File: src/rtl/vlc_run_encoder.sv
// vlc_run_encoder
// Run-length tokeniser for the VLC path. It groups runs of identical
// SYM_W-bit symbols into (symbol, run_length, last) tokens. Runs are split
// when they reach MAX_RUN, and closed on packet end or, optionally, on an
// input valid gap. Tokens are queued in a small first-word-fall-through FIFO
// that feeds the downstream code-word packer.
module vlc_run_encoder #(
    parameter int SYM_W      = 1,
    parameter int CNT_W      = 8,
    parameter int FIFO_DEPTH = 4,
    parameter bit GAP_CLOSE  = 1'b1,
    parameter int TP         = 1
) (
    input  logic                          clk,
    input  logic                          rst,
    input  logic [SYM_W-1:0]              din,
    input  logic                          din_valid,
    input  logic                          din_last,
    output logic                          din_ready,
    output logic [SYM_W-1:0]              dout_sym,
    output logic [CNT_W-1:0]              dout_len,
    output logic                          dout_last,
    output logic                          dout_valid,
    input  logic                          dout_ready,
    output logic [$clog2(FIFO_DEPTH):0]   fifo_level
);

    localparam int PTR_W = $clog2(FIFO_DEPTH);
    localparam int LVL_W = PTR_W + 1;
    localparam int TOK_W = SYM_W + CNT_W + 1;
    localparam logic [CNT_W-1:0] MAX_RUN = {CNT_W{1'b1}};
    localparam logic [LVL_W-1:0] DEPTH_L = LVL_W'(FIFO_DEPTH);

    // TP is the register delay of the legacy behavioural model; the
    // synthesizable registers here carry no delay, so it is only range-checked.
    if (FIFO_DEPTH < 2 || (FIFO_DEPTH & (FIFO_DEPTH - 1)) != 0 ||
        SYM_W < 1 || CNT_W < 1 || TP < 0) begin : g_param_check
        $error("vlc_run_encoder: illegal parameter combination");
    end

    typedef enum logic [1:0] {
        ST_IDLE  = 2'd0,
        ST_RUN   = 2'd1,
        ST_FLUSH = 2'd2
    } state_t;

    state_t             state_reg;
    logic [SYM_W-1:0]   run_sym_reg;
    logic [CNT_W-1:0]   run_cnt_reg;

    logic [TOK_W-1:0]   mem_reg [FIFO_DEPTH];
    logic [PTR_W-1:0]   wr_ptr_reg;
    logic [PTR_W-1:0]   rd_ptr_reg;
    logic [LVL_W-1:0]   level_reg;

    logic               fifo_full;
    logic               accept;
    logic               pop;
    logic               push_en;
    logic [SYM_W-1:0]   push_sym;
    logic [CNT_W-1:0]   push_len;
    logic               push_last;
    logic [TOK_W-1:0]   head_tok;

    // Handshake terms, all derived from registered state only.
    assign fifo_full  = (level_reg == DEPTH_L);
    assign din_ready  = (state_reg != ST_FLUSH) && !fifo_full;
    assign accept     = din_valid && din_ready;
    assign dout_valid = (level_reg != '0);
    assign pop        = dout_valid && dout_ready;
    assign fifo_level = level_reg;

    // Decide whether this cycle closes a run and, if so, which token it emits.
    always_comb begin
        push_en   = 1'b0;
        push_sym  = run_sym_reg;
        push_len  = run_cnt_reg;
        push_last = 1'b0;
        unique case (state_reg)
            ST_IDLE: begin
                if (accept && din_last) begin
                    push_en   = 1'b1;
                    push_sym  = din;
                    push_len  = CNT_W'(1);
                    push_last = 1'b1;
                end
            end
            ST_RUN: begin
                if (accept) begin
                    if (din != run_sym_reg) begin
                        push_en = 1'b1;
                    end else if (run_cnt_reg == MAX_RUN) begin
                        push_en = 1'b1;
                    end else if (din_last) begin
                        push_en   = 1'b1;
                        push_len  = run_cnt_reg + CNT_W'(1);
                        push_last = 1'b1;
                    end
                end else if (GAP_CLOSE && !din_valid && !fifo_full) begin
                    push_en = 1'b1;
                end
            end
            ST_FLUSH: begin
                if (!fifo_full) begin
                    push_en   = 1'b1;
                    push_last = 1'b1;
                end
            end
            default: ;
        endcase
    end

    // Run tracking FSM: open, extend, split and close runs.
    always_ff @(posedge clk or negedge rst) begin
        if (!rst) begin
            state_reg   <= ST_IDLE;
            run_sym_reg <= '0;
            run_cnt_reg <= '0;
        end else begin
            unique case (state_reg)
                ST_IDLE: begin
                    if (accept) begin
                        run_sym_reg <= din;
                        run_cnt_reg <= CNT_W'(1);
                        state_reg   <= din_last ? ST_IDLE : ST_RUN;
                    end
                end
                ST_RUN: begin
                    if (accept) begin
                        if (din != run_sym_reg) begin
                            // Symbol change: previous run already pushed, new one opens.
                            run_sym_reg <= din;
                            run_cnt_reg <= CNT_W'(1);
                            state_reg   <= din_last ? ST_FLUSH : ST_RUN;
                        end else if (run_cnt_reg == MAX_RUN) begin
                            // Split: full-length chunk pushed, this symbol starts a new chunk.
                            run_cnt_reg <= CNT_W'(1);
                            state_reg   <= din_last ? ST_FLUSH : ST_RUN;
                        end else begin
                            run_cnt_reg <= run_cnt_reg + CNT_W'(1);
                            state_reg   <= din_last ? ST_IDLE : ST_RUN;
                        end
                    end else if (push_en) begin
                        // Gap close succeeded.
                        state_reg <= ST_IDLE;
                    end
                end
                ST_FLUSH: begin
                    if (!fifo_full) begin
                        state_reg <= ST_IDLE;
                    end
                end
                default: state_reg <= ST_IDLE;
            endcase
        end
    end

    // Token storage: each entry loads when the write pointer selects it.
    for (genvar gi = 0; gi < FIFO_DEPTH; gi++) begin : g_mem
        always_ff @(posedge clk) begin
            if (push_en && (wr_ptr_reg == PTR_W'(gi))) begin
                mem_reg[gi] <= {push_sym, push_len, push_last};
            end
        end
    end

    // FIFO pointers and occupancy; push and pop together keep the level.
    always_ff @(posedge clk or negedge rst) begin
        if (!rst) begin
            wr_ptr_reg <= '0;
            rd_ptr_reg <= '0;
            level_reg  <= '0;
        end else begin
            if (push_en) begin
                wr_ptr_reg <= wr_ptr_reg + PTR_W'(1);
            end
            if (pop) begin
                rd_ptr_reg <= rd_ptr_reg + PTR_W'(1);
            end
            if (push_en && !pop) begin
                level_reg <= level_reg + LVL_W'(1);
            end else if (!push_en && pop) begin
                level_reg <= level_reg - LVL_W'(1);
            end
        end
    end

    // Fall-through head of the FIFO; forced to zero while empty so outputs
    // read as all-zero out of reset.
    assign head_tok = dout_valid ? mem_reg[rd_ptr_reg] : '0;
    assign {dout_sym, dout_len, dout_last} = head_tok;

endmodule

File: config.mk
export PLATFORM = asap7
export DESIGN_NAME = vlc_run_encoder
export DESIGN_NICKNAME = d
export VERILOG_FILES = /design/src/rtl/vlc_run_encoder.sv
export SDC_FILE = /design/constraint.sdc
export NUM_CORES = 1
export LEC_CHECK = 0
export ABC_CLOCK_PERIOD_IN_PS = 605
export BUFFER_PORTS_ARGS = -buffer_cell BUFx2_ASAP7_75t_R
export CELL_PAD_IN_SITES_DETAIL_PLACEMENT = 2
export CELL_PAD_IN_SITES_GLOBAL_PLACEMENT = 2
export CORE_MARGIN = 2.5
export CORE_UTILIZATION = 40
export CORNER = BC
export DETAILED_ROUTE_END_ITERATION = 16
export PLACE_DENSITY_LB_ADDON = 0.08
export SYNTH_ARGS = -nofsm -noshare
export SYNTH_HDL_FRONTEND = slang
export SYNTH_SLANG_ARGS = --single-unit
File: constraint.sdc
# times in ps, capacitances in fF
create_clock -name clk -period 605 [get_ports clk]
set_input_delay 121 -clock clk [delete_from_list [all_inputs] [get_ports clk]]
set_output_delay 121 -clock clk [all_outputs]
set_load 10 [all_outputs]
==> results of run 1 <==
[cell usage in the layout, fill, tap and decap left out, drive strengths merged]
cell type / Yosys / routed
OR2: 5 / 5
BUF: 25 / 36
OR5: 1 / 1
OAI22: 1 / 1
AO21: 18 / 18
OA21: 64 / 64
XNOR2: 8 / 8
AND3: 4 / 4
DFFHQN: 40 / 40
INV: 39 / 39
TIEHI: 1 / 18
NOR2: 9 / 9
AOI211: 4 / 4
OAI21: 10 / 10
OA211: 24 / 24
OR3: 6 / 6
AOI21: 2 / 2
XOR2: 1 / 1
OA22: 1 / 1
OR4: 5 / 5
DFFASRHQN: 18 / 18
NAND2: 68 / 68
AOI221: 4 / 4
AO221: 3 / 3
AO32: 3 / 3
AND2: 11 / 11
[worst max-delay path by stage]
stage	from	to	slack (ps)	cells after the start
finish	rd_ptr_reg[1]$_DFFE_PN0P_	dout_len[5]	195	3
floorplan	fifo_level[0]$_DFFE_PN0P_	dout_last	313	4
global placement	rd_ptr_reg[1]$_DFFE_PN0P_	dout_len[5]	246	3
global route	rd_ptr_reg[1]$_DFFE_PN0P_	dout_len[5]	181	3
CTS	rd_ptr_reg[1]$_DFFE_PN0P_	dout_len[5]	193	3
detailed placement	rd_ptr_reg[1]$_DFFE_PN0P_	dout_len[5]	242	3
[critical path: cells and delay by family (launching register included)]
family / cells / cell delay (ps)
compound gates: 2 / 75
buf+inv: 1 / 24
flops: 1 / 134
[kinds of logic (layout without fill, tap and decap cells)]
| logic type | count (synthesis) | count (layout) |
|---|---|---|
| buffers and inverters | 64 | 75 |
| xor gates and xnor gates | 9 | 9 |
| other | 1 | 18 |
| AOI/OAI and AO/OA | 134 | 134 |
| and+or+nand+nor | 109 | 109 |
| DFF | 58 | 58 |
[stage by stage]
step           power [mW]  hold slack (ps)
6_report            0.995             45.6
3_3_place_gp        0.865             45.1
3_5_place_dp        0.871             45.0
5_1_grt              1.03             46.8
2_1_floorplan       0.810             44.0
4_1_cts              1.01             45.7
[per-layer routing]
layer | global-route usage (%) | vias to the layer above | wire length, µm
M7 | 0 | - | 0
M6 | 0 | 0 | 0
M5 | 1.51 | 0 | 22
M4 | 1.16 | 22 | 34
M3 | 9.34 | 67 | 490
M2 | 10.4 | 1808 | 430
M1 | - | 1298 | -
[power by group through the flow]
stage | logic (mW) | registers (mW) | clock network [mW]
floorplan | 0.491 | 0.319 | 0
global placement | 0.514 | 0.351 | 0
detailed placement | 0.519 | 0.352 | 0
CTS | 0.520 | 0.347 | 0.139
global route | 0.539 | 0.353 | 0.143
finish | 0.513 | 0.345 | 0.137
[area by class of cell]
cell class	instances	area share [%]
tie	18	1.49
multi-input combinational	252	49.3
inverter	39	3.22
tap	80	4.41
clock buffer	16	3.86
sequential	58	35.0
timing repair buffer	20	2.76
==> metrics, run 1 <==
core area 118 µm²; Synth top area share 23.9%; Area Growth Syn to Fin 8.46%; part of the power in registers between 30% and 40%; Post-CTS Resized 0; half-perimeter wire length after placement 693 µm; Die ar. 257 µm²; Placement Setup Slack 242 ps; worst-path cell chain OA211x2 -> OA21x2 -> BUFx2; Cell Rows 40; HP Start mem_reg[2][3]$_DFFE_PP_; Horiz. Die Dim 16.0 µm; Final min period between 400 and 500 ps; total number of vias approximately 3200; Max-slew headroom 22.8%; routed wire length 977 µm; largest net degree at the start of global routing between 40 and 50; Cells after Synth between 300 and 400; setup violators final 0; Final ANT Viol Nets 0; Final Wtd Congestion 0.506; Fmax achieved 2440 MHz; worst-path fanout max 41; post-synthesis xor/xnor area fraction 2.96%; Root Buffer BUFx4; GRT Residual Overflow 0; share of async-settable or async-resettable flops after synthesis 31.0%; CTS max path bufs 2; Psw 0.402 mW; antenna fix cells 0; Clock power frac 13.7%; Clk pin slew, worst setup/hold paths 15 ps; Worst Hold Depth 2; final setup TNS 0 ps; H-tree Lvls 3; PortBufs 20; RR Endpoint mem_reg[2][5]$_DFFE_PP_; CP Launch Type register; max incr delay on CP 134 ps; Critical Setup Path Class reg -> out; Netlist cell types 32; final setup margin 195 ps; most common cell in the netlist NAND2x1; RSZ-0062 raised after global routing false; slowest CP cell DFFASRHQNx1; hold buffer count at CTS 0; CTS buffer count 9; register area 18.5 µm²; post-synthesis compound-gate area fraction 30.6%; Worst Hold Path EP mem_reg[2][3]$_DFFE_PP_; fin cells 483; nets 404; Gate power share 51.5%; initial DRC count 65; drt drc 0; number of max-cap violations 0; Initial Util 41.2%; Post-synth top flop DFFHQNx1; Worst Path Arrival a little under 300 ps; area leader, netlist DFFHQNx1; part of the cycle the worst path needs 67.8%; Post-CTS Setup Bufs 0; max FFs per register 40; clock skew 3.24 ps; final core occ around 45%; placed cell areas around 51 µm²; yosys synthesis warning count 1; hold crit path type reg -> reg; Placed Cells incl. Taps 467; Syn Area/Cell 0.130 µm²; status finished clean; WL/cell 2.02 µm; pwr/cell area roughly 19000 nW/µm²; simple-gate share of the synthesized area 19.9%; adder-cell share of the synthesized area 0%; Leak Pwr 29.0 nW; endpoint class of the critical path primary output; worst reg2reg path startpoint run_cnt_reg[0]$_DFFE_PN0P_; Yosys reg bits 58; vias in the first global route 3096; Final Slew Violations 0; sequential share of the synthesized area 37.9%; area occupied by multi-input gates 26.1 µm²; Synth Cell Area 48.8 µm²; drt first pass iters 2; Synth area leaders DFFHQNx1, DFFASRHQNx1, OA21x2, NAND2x1, OA211x2; clock sink count 58; CTS tree done; Final Hold Vio Count 0; Worst Path Required about 480 ps; Pint 0.593 mW; Reg2Reg Setup Slack 299 ps; Die Height 16.0 µm; GRT Util Overall 4.64%; commonest cells in the netlist NAND2x1, OA21x2, DFFHQNx1; Worst-Skew Late Latency 46 ps; switching share of power 40.4%; final non-filler cell area around 53 µm²; Slew @ Worst Pin 247 ps; layout cell share with drive strength beyond 1 38.0%; fillcell total 763; main combinational cell family by area after synthesis compound AO/OA/AOI/OAI gates; Max IR drop VDD 6.22 mV; IO Count 21; first-pass GRT wire length 1570 µm; cells on worst reg2reg path 6; Vias/cell 6.61
No activity file was read; power rests on OpenSTA's default activity.
==> inputs of run 2 (changes only) <==
--- a/config.mk
+++ b/config.mk
@@ -5,7 +5,8 @@
 export SDC_FILE = /design/constraint.sdc
 export NUM_CORES = 1
 export LEC_CHECK = 0
-export ABC_CLOCK_PERIOD_IN_PS = 605
+export ABC_AREA = 1
+export ABC_CLOCK_PERIOD_IN_PS = 400
 export BUFFER_PORTS_ARGS = -buffer_cell BUFx2_ASAP7_75t_R
 export CELL_PAD_IN_SITES_DETAIL_PLACEMENT = 2
 export CELL_PAD_IN_SITES_GLOBAL_PLACEMENT = 2
==> constraint.sdc (replaced) <==
# times in ps, capacitances in fF
create_clock -name clk -period 400 [get_ports clk]
set_input_delay 80 -clock clk [delete_from_list [all_inputs] [get_ports clk]]
set_output_delay 80 -clock clk [all_outputs]
set_load 10 [all_outputs]
==> run 2 against run 1 <==
Synthesized area grew 6.1%. Setup slack got worse by 140 ps. Power up 59%. Count of clock-buffer cells in the layout stayed put. Final area rose by 6.3%. Combinational power rose by 78%. Critical path depth up 3.
==> metrics, run 2 <==
GRT Util Overall under 10%; hold buffer count at CTS 0; antenna fix cells 0; Horiz. Die Dim 16.4 µm; drt first pass iters 2; routed wire length 1120 µm; Cells after Synth 401; Max-slew headroom 56.1%; share of async-settable or async-resettable flops after synthesis 31.0%; endpoint class of the critical path primary output; worst reg2reg path startpoint state_reg[0]$_DFFE_PN0P_; Synth area leaders DFFHQNx1, AO21x1, DFFASRHQNx1, NAND2x1, OAI21x1; Synth top area share 22.5%; Reg2Reg Setup Slack 108 ps; commonest cells in the netlist AO21x1, NAND2x1, DFFHQNx1; status finished clean; yosys synthesis warning count 1; Cell Rows 41; most common cell after layout, fill and taps aside AO21x1; vias in the first global route between 3000 and 4000; Final Slew Violations 0; placed cell areas 54.3 µm²; WL/cell 2.18 µm; Fmax achieved 2940 MHz; number of max-cap violations 0; Final min period approximately 340 ps; initial DRC count 53; slowest CP cell INVx1; drt drc 0; top cell family by delay on the critical path buffers and inverters; final core occ 45.0%; CTS max path bufs 2; clock sink count 58; most used cell, CP AO21x1; part of the cycle the worst path needs 85.2%; max FFs per register 40; Yosys reg bits 58; most common cell in the netlist AO21x1; Max IR drop VDD 9.76 mV; area leader, netlist DFFHQNx1; worst-path fanout max 21; layout cell share with drive strength beyond 1 21.0%; Worst Path Arrival roughly 260 ps; Slew @ Worst Pin between 100 and 150 ps; Syn Area/Cell 0.129 µm²; Critical Setup Path Class reg -> out; Worst-Skew Late Latency between 40 and 50 ps; total number of vias roughly 3400; CP Launch Point rd_ptr_reg[1]$_DFFE_PN0P_; Worst Path Required 320 ps; largest net degree at the start of global routing 24; Post-CTS Setup Bufs 0; RSZ-0062 raised after global routing false; clock skew around 3.5 ps; Initial Util just over 40%; Final Wtd Congestion 0.524; GRT Residual Overflow 0; final non-filler cell area between 50 and 60 µm²; Die Height 16.4 µm; Final ANT Viol Nets 0; Die ar. roughly 270 µm²; core area roughly 120 µm²; first-pass GRT wire length between 1500 and 2000 µm; CTS tree done; max incr delay on CP about 53 ps; IO Count 21; worst-path cell chain BUFx3 -> INVx1 -> AO21x1 -> AO21x1 -> AOI21x1 -> BUFx2; hold crit path type in -> async; commonest non-fill, non-tap cells in the layout AO21x1, NAND2x1, DFFHQNx1, INVx1, OAI21x1; final setup TNS 0 ps; Root Buffer BUFx4; Netlist cell types 28; half-perimeter wire length after placement 838 µm; H-tree Lvls 3; Area Growth Syn to Fin 8.71%; Post-CTS Resized 0; PortBufs 20; overall power 1.58 mW; Synth Cell Area slightly above 50 µm²; pwr/cell area approximately 28000 nW/µm²; Vias/cell about 6.6; CP bufs+invs 3; Leak Pwr 31.0 nW; Clk pin slew, worst setup/hold paths 15 ps; setup violators final 0; nets 434; CP Launch Type register; Final Hold Vio Count 0; sequential share of the synthesized area 35.7%; Post-synth top flop DFFHQNx1; CTS buffer count 9
-- run 2: changes by cell type in the layout (fill, tap and decap cells not counted), sizes merged, moves of 6 or more --
cell	change
NOR2	+12
OA211	-23
XNOR2	-8
AOI21	+14
NAND3	+7
AO21	+70
XOR2	+12
AO22	+6
OA21	-61
OAI21	+21
OR3	-6
-- run 2: cells by family after synthesis --
group	share of synthesized area, %
compound gates	29.7
simple gates	22.2
buf+inv	8.20
flops	35.7
xor+xnor	4.03
other cells	0.0846
-- run 2: cell type report --
| class | count | area, µm² |
|---|---|---|
| flip-flops and latches | 58 | 18.5 |
| tie cells | 18 | 0.787 |
| clock buffers | 16 | 1.91 |
| well taps | 82 | 2.39 |
| repair buffers | 22 | 1.63 |
| multi-input cells | 278 | 29.0 |
| inverters | 41 | 2.07 |
| fillers | 788 | 68.7 |
-- run 2: metrics by stage --
stage / worst slack [ps] / hold WS, ps / std cells
after detailed placement: 106 / 43.8 / 499
after floorplan: 152 / 41.6 / 418
after CTS: 59.1 / 40.0 / 515
final: 59.4 / 40.2 / 515
after global placement: 106 / 43.2 / 499
after global routing: 46.7 / 38.4 / 515
-- run 2: metal layers --
| layer | vias up | routed length, µm | GRT usage [%] |
|---|---|---|---|
| M5 | 0 | 31 | 1.86 |
| M3 | 87 | 578 | 11.1 |
| M2 | 1907 | 460 | 11.0 |
| M4 | 30 | 53 | 1.62 |
| M1 | 1360 | - | - |
| M6 | 0 | 0 | 0 |
| M7 | - | 0 | 0 |
-- run 2: worst reg2reg max path: cells and delay by family, from the launching register on --
family / cells / stage delay, ps
AOI/OAI and AO/OA: 3 / 56
buffers and inverters: 2 / 35
DFF: 1 / 64
and+or+nand+nor: 5 / 126
-- run 2: path summary, 6_finish.rpt --
path,to,cells past startpoint
min in group clk,mem_reg[0][9]$_DFFE_PP_,2
worst min register to register,mem_reg[0][9]$_DFFE_PP_,2
worst min-delay path,run_cnt_reg[6]$_DFFE_PN0P_,1
worst max register to register,mem_reg[3][8]$_DFFE_PP_,10
worst max-delay path,dout_len[1],6
max in group asynchronous,rd_ptr_reg[1]$_DFFE_PN0P_,1
-- run 2: power by group --
part | internal, mW | leakage, nW | total, mW | switching (mW)
Clock | 0.114 | 1.52 | 0.197 | 0.0828
Sequential | 0.376 | 8.47 | 0.471 | 0.0948
Combinational | 0.334 | 21.0 | 0.914 | 0.579
Total | 0.825 | 31.0 | 1.58 | 0.757
